$ cat src/rtl/zimbo_pkg.sv
// Shared encodings for the Zimbo memory arbiter: FSM states and grant identifiers.
package zimbo_pkg;

  typedef enum logic [1:0] {
    ST_IDLE   = 2'd0,
    ST_ACCESS = 2'd1,
    ST_DONE   = 2'd2
  } state_t;

  localparam logic GNT_IF = 1'b0;
  localparam logic GNT_D  = 1'b1;

endpackage

$ cat src/rtl/zimbo_rr_arb.sv
// Two-way grant selection between fetch and data ports: fixed data priority or
// round-robin using the last granted port.
module zimbo_rr_arb
  import zimbo_pkg::*;
#(
  parameter int unsigned DPRIO = 1
) (
  input  logic clock,
  input  logic reset,
  input  logic if_req,
  input  logic d_req,
  input  logic take,
  output logic grant
);

  logic last_grant;

  always_comb begin
    grant = GNT_IF;
    if (d_req && !if_req)
      grant = GNT_D;
    else if (d_req && if_req)
      grant = (DPRIO != 0) ? GNT_D : ~last_grant;
  end

  // Reset to fetch so the first contended grant goes to the data port.
  always_ff @(posedge clock) begin
    if (reset)
      last_grant <= GNT_IF;
    else if (take)
      last_grant <= grant;
  end

endmodule

$ cat src/rtl/zimbo_memarb.sv
// Two-port (fetch / load-store) memory arbiter with req/ack handshakes,
// wait-state support, bus timeout with error reporting and a saturating error count.
module zimbo_memarb
  import zimbo_pkg::*;
#(
  parameter int unsigned ADDR_W  = 16,
  parameter int unsigned DATA_W  = 16,
  parameter int unsigned TIMEOUT = 15,
  parameter int unsigned DPRIO   = 1
) (
  input  logic              clock,
  input  logic              reset,
  input  logic              if_req,
  input  logic [ADDR_W-1:0] if_addr,
  output logic              if_ack,
  output logic [DATA_W-1:0] if_rdata,
  output logic              if_err,
  input  logic              d_req,
  input  logic              d_we,
  input  logic [ADDR_W-1:0] d_addr,
  input  logic [DATA_W-1:0] d_wdata,
  output logic              d_ack,
  output logic [DATA_W-1:0] d_rdata,
  output logic              d_err,
  output logic [ADDR_W-1:0] addrm,
  output logic [DATA_W-1:0] wmdata,
  output logic              memrd_en,
  output logic              memwr_en,
  input  logic              mem_ready,
  input  logic [DATA_W-1:0] rmdata,
  output logic [7:0]        err_cnt
);

  localparam int unsigned CW = (TIMEOUT > 1) ? $clog2(TIMEOUT) : 1;
  localparam logic [CW-1:0] TO_LAST = CW'((TIMEOUT > 0) ? TIMEOUT - 1 : 0);

  state_t        state;
  logic          gnt;
  logic          we;
  logic          grant;
  logic          take;
  logic          expired;
  logic [CW-1:0] wait_cnt;

  assign take = (state == ST_IDLE) && (if_req || d_req);
  // wait_cnt holds the number of elapsed no-ready cycles, so the last permitted
  // cycle is TIMEOUT-1; this keeps the strobe high exactly TIMEOUT cycles.
  assign expired = (TIMEOUT != 0) && (wait_cnt == TO_LAST);

  zimbo_rr_arb #(.DPRIO(DPRIO)) u_arb (
    .clock  (clock),
    .reset  (reset),
    .if_req (if_req),
    .d_req  (d_req),
    .take   (take),
    .grant  (grant)
  );

  always_ff @(posedge clock) begin
    if (reset) begin
      state    <= ST_IDLE;
      gnt      <= GNT_IF;
      we       <= 1'b0;
      wait_cnt <= '0;
      addrm    <= '0;
      wmdata   <= '0;
      memrd_en <= 1'b0;
      memwr_en <= 1'b0;
      if_ack   <= 1'b0;
      if_rdata <= '0;
      if_err   <= 1'b0;
      d_ack    <= 1'b0;
      d_rdata  <= '0;
      d_err    <= 1'b0;
      err_cnt  <= '0;
    end else begin
      case (state)
        ST_IDLE: begin
          if (take) begin
            gnt      <= grant;
            we       <= (grant == GNT_D) && d_we;
            addrm    <= (grant == GNT_D) ? d_addr : if_addr;
            wmdata   <= (grant == GNT_D) ? d_wdata : '0;
            memrd_en <= !((grant == GNT_D) && d_we);
            memwr_en <= (grant == GNT_D) && d_we;
            wait_cnt <= '0;
            state    <= ST_ACCESS;
          end
        end
        ST_ACCESS: begin
          if (mem_ready || expired) begin
            memrd_en <= 1'b0;
            memwr_en <= 1'b0;
            state    <= ST_DONE;
            if (gnt == GNT_D) begin
              d_ack <= 1'b1;
              d_err <= !mem_ready;
              if (!mem_ready)
                d_rdata <= '0;
              else if (!we)
                d_rdata <= rmdata;
            end else begin
              if_ack   <= 1'b1;
              if_err   <= !mem_ready;
              if_rdata <= mem_ready ? rmdata : '0;
            end
            if (!mem_ready && err_cnt != 8'hFF)
              err_cnt <= err_cnt + 8'd1;
          end else begin
            wait_cnt <= wait_cnt + 1'b1;
          end
        end
        ST_DONE: begin
          if_ack <= 1'b0;
          d_ack  <= 1'b0;
          state  <= ST_IDLE;
        end
        default: state <= ST_IDLE;
      endcase
    end
  end

endmodule

$ cat config.mk
export PLATFORM = ihp-sg13g2
export DESIGN_NAME = zimbo_memarb
export DESIGN_NICKNAME = d
export VERILOG_FILES = /design/src/rtl/zimbo_pkg.sv /design/src/rtl/zimbo_rr_arb.sv /design/src/rtl/zimbo_memarb.sv
export SDC_FILE = /design/constraint.sdc
export NUM_CORES = 1
export LEC_CHECK = 0
export BUFFER_PORTS_ARGS = -buffer_cell sg13g2_buf_2
export CORE_UTILIZATION = 55
export DETAILED_ROUTE_END_ITERATION = 8
export PLACE_DENSITY = 0.87
export SLEW_MARGIN = 20
export SYNTH_ARGS = -nofsm -noshare
export SYNTH_HDL_FRONTEND = slang
export SYNTH_HIERARCHICAL = 1
export SYNTH_SLANG_ARGS = --single-unit
$ cat constraint.sdc
create_clock -name clock -period 3.4 [get_ports clock]
set_input_delay 0.17 -clock clock [delete_from_list [all_inputs] [get_ports clock]]
set_output_delay 0.17 -clock clock [all_outputs]
set_load 0.005 [all_outputs]
==> metrics, run 1 <==
unrepaired setup endpoints after global routing false; starting density of the core 56.3%; Fill cells 576; HP Class in2reg; CORE AREA 0.0131 mm2; Mapped Area 0.00735 mm2; Metal3 routed WL 6770 um; top-count cell post-synth dfrbpq_1; Critical Path Sink Type flip-flop; Syn Inst Count 434; vias per inst 5.24; CTS tree done; Remaining Overflow, GRT 0; final setup fails 0; Final min period 1.39 ns; crit path kind reg2reg; Seq cells post-synth 86; first-pass GRT wire length 24500 um; largest net degree at the start of global routing 17; Overall Global Routing Usage 9.51%; Critical Path AT 1.57 ns; Final Cell Area 0.0100 mm2; syn avg cell area 16.9 um2; Critical Path Source Type flip-flop; full die area 0.0227 mm2; Die W 151 um; Area growth syn-to-layout 36.1%; setup TNS 0 ns; dominant cell type by area after synthesis dfrbpq_1; slowest stage delay, CP 0.23 ns; I/O Pins 148; worst skew pair latency 0.33 ns; Power Dens Cells 226 mW/mm2; Synth top cells by count dfrbpq_1, nand2_1, o21ai_1; proportion of layout cells with a drive suffix above 1 24.3%; half-perimeter wire length after placement 13000 um; failing checks max-fanout violations; Metal2 wire length 9050 um; Tcrit/Tclk final 40.8%; TritonCTS buffer count 17; MaxCap Viol Count 0; DRC 0; area share of the largest cell type after synthesis 57.3%; FMAX 722 MHz; Port-buffer cells 147; critical path cell sequence nand2b_1 > nor2_2 > buf_1 > buf_1 > nand3_1 > a21oi_1; n_diodes 0; Leakage 251 nW; initial antenna violation count 0; Yosys cell types 30; Area after DPL 0.00933 mm2; violation count after the first detailed-route iteration 206; Seq/Total Area, Yosys 57.3%; Metal4 routed WL 511 um; placed insts 672; RD Place Congestion 0.544; nets 775; most frequent cell on the critical path buf_1; Placement Rows 30; Slew @ Worst Pin 0.344 ns; Syn. warnings 4; Fin Hold WS 0.0186 ns; total vias in the final route 3733; Worst VDD drop 1.81 mV; CP max stage cell nand2b_1; drt wl/cell 22.9 um; Final Slew Violations 0; Tap Cells 0; CTS resizes 0; Max clock buf depth 2; post-route ant nets 0; main area contributors after synthesis dfrbpq_1, o21ai_1, nand2_1; Critical Path RT 3.59 ns; Worst-path clk slew 0.03 ns; final hold vios 0; chip height 151 um; Setup Skew 0.00392 ns; root buffer cell buf_4; CTS Sinks 86; final std cells w/o fill 713; number of global-route vias before repair 3716; setup bufs post-CTS 0; max-fanout violation count 1; status complete, but fails checks; Post-Route WL 16300 um; Max FO, Critical Path 8; CTS H-tree depth 4; CTS Hold Buffers Added 6; DRT Pass-1 Iters 4; Slew headroom 86.3%; predominant post-synthesis flop cell dfrbpq_1
## layout by cell type (no fill, tap or decap), types with 3 or more instances in the layout
| cell | n |
|---|---|
| nor2b_1 | 6 |
| and2_1 | 6 |
| nor2_1 | 42 |
| nand4_1 | 4 |
| buf_2 | 147 |
| buf_8 | 16 |
| dfrbpq_1 | 86 |
| buf_1 | 33 |
| a21oi_1 | 32 |
| nand2_1 | 57 |
| nand3_1 | 24 |
| and4_1 | 3 |
| dlygate4sd3_1 | 14 |
| nor4_2 | 3 |
| inv_1 | 34 |
| tiehi | 86 |
| nand2b_1 | 5 |
| mux2_1 | 20 |
| o21ai_1 | 56 |
| nor3_1 | 24 |
## sequential cells by signal, summed over array words and instances, names as in the netlist, 2 cells and up
register / cells
wmdata: 16
wait_cnt: 4
d_rdata: 16
state: 2
if_rdata: 16
addrm: 16
err_cnt: 8
## logic make-up after synthesis
logic type	synth area share [%]
simple gates	21.1
compound gates	11.6
flops	57.3
buf+inv	4.74
mux	4.94
xor+xnor	0.197
other cells	0.0987
## worst max-delay path: cells and delay by family, from the launching register on
| family | cells | cell delay, ns |
|---|---|---|
| AO/OA/AOI/OAI | 1 | 0.12 |
| buffers and inverters | 2 | 0.38 |
| flip-flops | 1 | 0.22 |
| AND/OR/NAND/NOR | 3 | 0.52 |
## cell type report
cell class | instances | area, um2 | area share, %
clock inverters | 10 | 54.4 | 0.544
repair buffers | 194 | 1800 | 18.0
inverters | 25 | 138 | 1.38
flip-flops and latches | 86 | 4210 | 42.1
clock buffers | 17 | 392 | 3.92
multi-input cells | 295 | 2780 | 27.8
tie cells | 86 | 624 | 6.24
## routing by layer
metal	vias to the layer above	GRT usage, %	share of wire, %
Metal1	1994	-	-
Metal2	1648	25.3	55
Metal3	91	14.0	41
Metal4	0	0.0408	3.1
Metal5	-	0	0
## path summary, 6_finish.rpt
| check | start | endpoint | slack [ns] | cells after the start |
|---|---|---|---|---|
| max reg2reg | state[1]$_SDFFE_PP0P_ | if_rdata[1]$_SDFFE_PP0P_ | 2.01 | 6 |
| min | rmdata[4] | d_rdata[4]$_SDFFE_PP0P_ | 0.02 | 3 |
| min reg2reg | wmdata[4]$_SDFFE_PP0P_ | wmdata[4]$_SDFFE_PP0P_ | 0.28 | 2 |
| max | state[1]$_SDFFE_PP0P_ | if_rdata[1]$_SDFFE_PP0P_ | 2.01 | 6 |
## where the power goes
group | total (mW) | internal, mW | switching, mW
combinational | 0.198 | 0.0900 | 0.108
clock | 0.618 | 0.363 | 0.255
sequential | 1.44 | 1.43 | 0.0168
total | 2.26 | 1.88 | 0.379
## through the flow
step | util (%) | total power, mW | setup WS, ns
6_report | 76.6 | 2.26 | 2.01
5_1_grt | 76.6 | 2.34 | 1.89
4_1_cts | 75.6 | 2.26 | 2.06
3_5_place_dp | 71.4 | 1.64 | 2.07
3_3_place_gp | 71.4 | 1.64 | 2.14
2_1_floorplan | - | 1.55 | 2.31
Power figures use the tool's default switching activity.
==> inputs of run 2 (changes only) <==
- ABC_AREA: not set -> 1
- CORE_UTILIZATION: 55 -> 46
- PLACE_DENSITY: 0.87 -> 0.78
- clock period: 3.4 -> 1.1 ns (I/O delays scaled with it)
==> run 2 against run 1 <==
  * The run ends with max-fanout violations, negative setup slack unresolved
  * Critical endpoint is now d_rdata[5]$_SDFFE_PP0P_
  * Design area is 14% higher
  * Critical path depth is 4 higher
  * Via count is 11% higher
==> metrics, run 2 <==
Hold Path Sink d_rdata[0]$_SDFFE_PP0P_; root buffer cell buf_4; Leakage 325 nW; Reg2Reg Setup Slack -0.14 ns; largest family of logic cells by synthesized area simple AND/OR/NAND/NOR gates; post-route ant nets 0; RD Place Congestion 0.589; starting density of the core 47.7%; crit path kind reg2reg; full die area 0.0256 mm2; Critical Path AT 1.43 ns; Final Slew Violations 0; TritonCTS buffer count 17; Placement Rows 32; Seq pwr share 61.5%; Max clock buf depth 2; switching fraction of total power 17.5%; DP Worst Slack -0.110 ns; multiplexer area fraction after synthesis 0%; Slew @ Worst Pin 0.219 ns; placed insts 692; setup TNS -0.490 ns; Syn. warnings 4; final setup fails 22; Final min period 1.24 ns; Synth top cells by count dfrbpq_1, a21oi_1, nand2_1; final hold vios 0; Post-Route WL 19000 um; first-pass GRT wire length 28600 um; clock power share 26.4%; final worst slack -0.143 ns; Mapped Area 0.00720 mm2; violation count after the first detailed-route iteration 171; FMAX 805 MHz; Overall Global Routing Usage 9.67%; n_diodes 0; CORE AREA 0.0151 mm2; Worst R2R End d_rdata[5]$_SDFFE_PP0P_; commonest non-fill, non-tap cell in the layout buf_2; Worst-path clk slew 0.04 ns; failing checks max-fanout violations, negative setup slack; RR Startpoint wait_cnt[3]$_SDFFE_PP0P_; Seq/Total Area, Yosys 58.6%; max-fanout violation count 1; half-perimeter wire length after placement 13400 um; worst skew pair latency 0.33 ns; Critical Path RT 1.29 ns; XOR/XNOR share of the synthesized area 1.01%; CTS tree done; CTS H-tree depth 4; CP max stage cell dfrbpq_2; proportion of layout cells with a drive suffix above 1 29.1%; most frequent cell on the critical path nor2_2; Yosys cell types 24; Syn Inst Count 430; DRC 0; CTS Sinks 86; Max FO, Critical Path 6; Sw Pwr 1.28 mW; FF-to-FF path depth 10; most frequent cells in the layout buf_2, tiehi, dfrbpq_1; Metal2 wire length 10300 um; slowest stage delay, CP 0.19 ns; Die W 160 um; vias per inst 5.13; overall power 7.32 mW; status complete, but fails checks; post-synthesis compound-gate area fraction 16.5%; predominant post-synthesis flop cell dfrbpq_1; number of global-route vias before repair 4276; Int Power 6.04 mW; Tcrit/Tclk final 113%; final std cells w/o fill 807; HP Class in2reg; Fin Hold WS 0.0217 ns; DRT Pass-1 Iters 4; Slew headroom 91.2%; Seq cells post-synth 86; simple-gate share of the synthesized area 18.8%; total vias in the final route 4142; Critical Path Sink Type flip-flop; Critical Path Source Type flip-flop; Setup Skew 0.00219 ns; chip height 160 um; Worst VDD drop 24.4 mV; Area growth syn-to-layout 59.1%; Combinational Power Share 12.1%; critical path cell sequence inv_2 > nor2_2 > nand3_1 > nand2_2 > nand2b_2 > nor2_2 > buf_2 > buf_8 > nand3b_1 > a21oi_1; top-count cell post-synth dfrbpq_1; dominant cell type by area after synthesis dfrbpq_1; hold path depth 4; drt wl/cell 23.5 um; MaxCap Viol Count 0; Tap Cells 0; main area contributors after synthesis dfrbpq_1, a21oi_1, nand2_1; largest net degree at the start of global routing 17; I/O Pins 148; nets 869; Metal3 routed WL 8100 um; area share of the largest cell type after synthesis 58.6%; Metal4 routed WL 529 um; Port-buffer cells 147; initial antenna violation count 0; unrepaired setup endpoints after global routing true; Remaining Overflow, GRT 0; Hold Startpoint mem_ready; syn avg cell area 16.7 um2; Power Dens Cells 639 mW/mm2
==> run 2: changes by cell type after synthesis, sizes merged, moves of 4 or more <==
cell / previous run / this run
nand3: 24 / 13
nand2b: 5 / 1
nor2b: 7 / 25
a22oi: 0 / 16
nor3: 24 / 11
o21ai: 56 / 35
mux2: 20 / 0
nor2: 43 / 39
nand3b: 1 / 13
nor4: 4 / 0
a21oi: 34 / 75
and2: 6 / 0
==> run 2: area by class of cell <==
cell class | instances | area (um2)
tie | 86 | 624
inverter | 22 | 138
timing repair buffer | 295 | 3280
multi-input combinational | 291 | 2750
sequential | 86 | 4210
clock inverter | 10 | 54.4
fill | 623 | 3650
clock buffer | 17 | 392
==> run 2: cells by family (layout without fill, tap and decap cells) <==
kind of cell	count (synthesis)	in the layout
buffers and inverters	52	344
other	1	86
flip-flops	86	86
AND/OR/NAND/NOR	159	159
AO/OA/AOI/OAI	127	127
XOR/XNOR	5	5
==> run 2: power groups by stage <==
stage	clock network [mW]	registers, mW	logic, mW
after floorplan	0	4.53	0.306
after global placement	0	4.54	0.618
after detailed placement	0	4.54	0.639
after CTS	1.97	4.50	0.818
after global routing	2.10	4.51	0.965
final	1.93	4.50	0.887
==> run 2: stage by stage <==
| stage | utilization (%) | instance area (um2) |
|---|---|---|
| floorplan | - | 7810 |
| global placement | 62.3 | 9400 |
| detailed placement | 62.3 | 9400 |
| CTS | 73.8 | 11100 |
| global route | 75.9 | 11500 |
| finish | 75.9 | 11500 |
==> run 2: critical path: cells and delay by family (launching register included) <==
family          cells  cell delay [ns]
buf+inv             3             0.23
flops               1             0.19
simple gates        6             0.54
compound gates      1             0.15
==> run 2: worst max-delay path by stage <==
stage,start,to,slack [ns],depth (start not counted)
final,wait_cnt[3]$_SDFFE_PP0P_,d_rdata[5]$_SDFFE_PP0P_,-0.14,10
after global routing,wait_cnt[3]$_SDFFE_PP0P_,d_rdata[5]$_SDFFE_PP0P_,-0.20,10
after CTS,wait_cnt[3]$_SDFFE_PP0P_,d_rdata[6]$_SDFFE_PP0P_,-0.03,10
after detailed placement,wait_cnt[3]$_SDFFE_PP0P_,err_cnt[0]$_SDFFE_PP0P_,-0.11,9
after global placement,wait_cnt[3]$_SDFFE_PP0P_,err_cnt[5]$_SDFFE_PP0P_,-0.0009,9
after floorplan,err_cnt[0]$_SDFFE_PP0P_,err_cnt[4]$_SDFFE_PP0P_,0.02,7
==> run 2: what timing repair did <==
item,4_1_cts,5_1_grt
setup buffers,12,11
pin swaps,6,17
resized for setup,15,52
gates cloned,0,0
setup endpoints to repair,22,67
hold endpoints to repair,61,0
hold buffers,69,0
==> run 2: per-layer routing <==
layer	up-vias	global-route usage, %	part of all wire [%]
Metal1	2185	-	-
Metal3	92	15.0	43
Metal5	-	0	0.063
Metal4	2	0.176	2.8
Metal2	1863	24.7	54
==> inputs of run 3 (changes only) <==
- CORE_UTILIZATION: 46 -> 47
- CTS_BUF_LIST: not set -> sg13g2_buf_8
- PLACE_DENSITY: 0.78 -> 0.79
==> run 3 against run 2 <==
  * The run still ends with max-fanout violations, negative setup slack unresolved
  * Design area is 10% lower
  * Cell count decreased by 9.2%
  * Total power is 2.2% lower
  * Routed wire length fell by 11%
  * Die area down 1.7%
  * Global-route usage decreased by 1.1 points
  * Utilization decreased by 6.9 points
  * Critical path depth is the same
  * Sequential power is essentially flat
  * Combinational power is 20% lower
  * Register-to-register slack better by 0.09 ns
==> metrics, run 3 (synthesized netlist as in run 2, its figures left out) <==
number of global-route vias before repair 3866; Sw Pwr 1.23 mW; Critical Path Source Type flip-flop; I/O Pins 148; Hold Startpoint d_wdata[5]; Crit path max-delay family simple AND/OR/NAND/NOR gates; overall power 7.16 mW; Final Slew Violations 0; Worst VDD drop 24.9 mV; post-layout util 68.9%; CORE AREA 0.0149 mm2; Port-buffer cells 147; Slew headroom 90.6%; root buffer cell buf_8; CP max stage cell dfrbpq_2; Critical Path AT 1.25 ns; Fill cells 739; Critical Path RT 1.20 ns; Tcrit/Tclk final 105%; Worst R2R End d_rdata[15]$_SDFFE_PP0P_; Remaining Overflow, GRT 0; first-pass GRT wire length 25100 um; crit path kind reg2reg; Hold Path Sink wmdata[5]$_SDFFE_PP0P_; starting density of the core 48.2%; Critical Path Sink Type flip-flop; Metal4 routed WL 430 um; violation count after the first detailed-route iteration 213; setup TNS -0.696 ns; Slew @ Worst Pin 0.235 ns; Int Power 5.93 mW; Post-Route WL 16900 um; HP Class in2reg; drt wl/cell 23.1 um; Buf/Inv on CP 2; Overall Global Routing Usage 8.61%; critical path cell sequence inv_2 > nor2_2 > nand3_1 > nand2_2 > nand2b_2 > nor2_2 > nand2_2 > buf_1 > nand2_1 > a21oi_1; proportion of layout cells with a drive suffix above 1 32.1%; commonest non-fill, non-tap cell in the layout buf_2; clock power share 27.2%; worst skew pair latency 0.23 ns; Area growth syn-to-layout 42.9%; Max FO, Critical Path 5; placed insts 690; register area 0.00422 mm2; Final min period 1.15 ns; final worst slack -0.0547 ns; vias per inst 5.22; Reg2Reg Setup Slack -0.05 ns; Area after DPL 0.00940 mm2; nets 795; final hold vios 0; Metal3 routed WL 7470 um; Fin Hold WS 0.0196 ns; unrepaired setup endpoints after global routing true; Critical Path Start wait_cnt[3]$_SDFFE_PP0P_; DRT Pass-1 Iters 4; slowest stage delay, CP 0.19 ns; CTS H-tree depth 4; Seq pwr share 62.9%; MaxCap Viol Count 0; FF-to-FF path depth 10; Tap Cells 0; failing checks max-fanout violations, negative setup slack; Setup Skew 0.00375 ns; RD Place Congestion 0.577; Metal2 wire length 8990 um; Worst-path clk slew 0.03 ns; Combinational Power Share 9.9%; total vias in the final route 3826; Leakage 353 nW; Max clock buf depth 2; n_diodes 0; Final Cell Area 0.0103 mm2; FMAX 866 MHz; CTS Sinks 86; CTS tree done; status complete, but fails checks; DP Worst Slack -0.0525 ns; chip height 159 um; full die area 0.0252 mm2; TritonCTS buffer count 17; switching fraction of total power 17.1%; max-fanout violation count 1; Placement Rows 32; Power Dens Cells 696 mW/mm2; Critical Path Stages 10; RR Startpoint wait_cnt[3]$_SDFFE_PP0P_; Die W 159 um; DRC 0; post-route ant nets 0; initial antenna violation count 0; most frequent cells in the layout buf_2, tiehi, dfrbpq_1; half-perimeter wire length after placement 13000 um; final setup fails 19; area of the multi-input gates 0.00275 mm2; hold path depth 3; largest net degree at the start of global routing 17; final std cells w/o fill 733
run 3: worst reg2reg max path, stage by stage (launching register included):
cell and delay (ns):
dfrbpq_2 0.19, inv_2 0.04, nor2_2 0.04, nand3_1 0.08, nand2_2 0.06, nand2b_2 0.08
nor2_2 0.15, nand2_2 0.17, buf_1 0.11, nand2_1 0.04, a21oi_1 0.08
run 3: layout make-up:
class                      count  area share [%]
tie                           86            6.07
timing repair buffer         221            20.5
sequential                    86            41.0
clock buffer                  17            3.90
multi-input combinational    291            26.8
inverter                      22            1.24
clock inverter                10           0.529
run 3: power by group through the flow:
stage	clock network (mW)	logic, mW	registers (mW)
2_1_floorplan	0	0.306	4.53
3_3_place_gp	0	0.630	4.54
3_5_place_dp	0	0.648	4.54
4_1_cts	1.97	0.656	4.50
5_1_grt	2.11	0.785	4.52
6_report	1.95	0.706	4.50
run 3: worst max path at each step:
stage | to
finish | d_rdata[15]$_SDFFE_PP0P_
global route | d_rdata[2]$_SDFFE_PP0P_
CTS | err_cnt[5]$_SDFFE_PP0P_
detailed placement | addrm[2]$_SDFFE_PP0P_
global placement | d_rdata[12]$_SDFFE_PP0P_
floorplan | err_cnt[4]$_SDFFE_PP0P_
run 3: layer usage:
layer	share of wire, %	track usage (%)
Metal5	0.083	0
Metal4	2.5	0
Metal3	44	13.7
Metal2	53	21.6
run 3: timing repair:
| action | in CTS | in global routing |
|---|---|---|
| hold buffers | 1 | 0 |
| gates resized for setup | 4 | 59 |
| setup buffers | 2 | 13 |
| gates cloned | 0 | 0 |
| hold endpoints to repair | 1 | 0 |
| pin swaps | 1 | 24 |
| endpoints found under the setup margin | 20 | 64 |
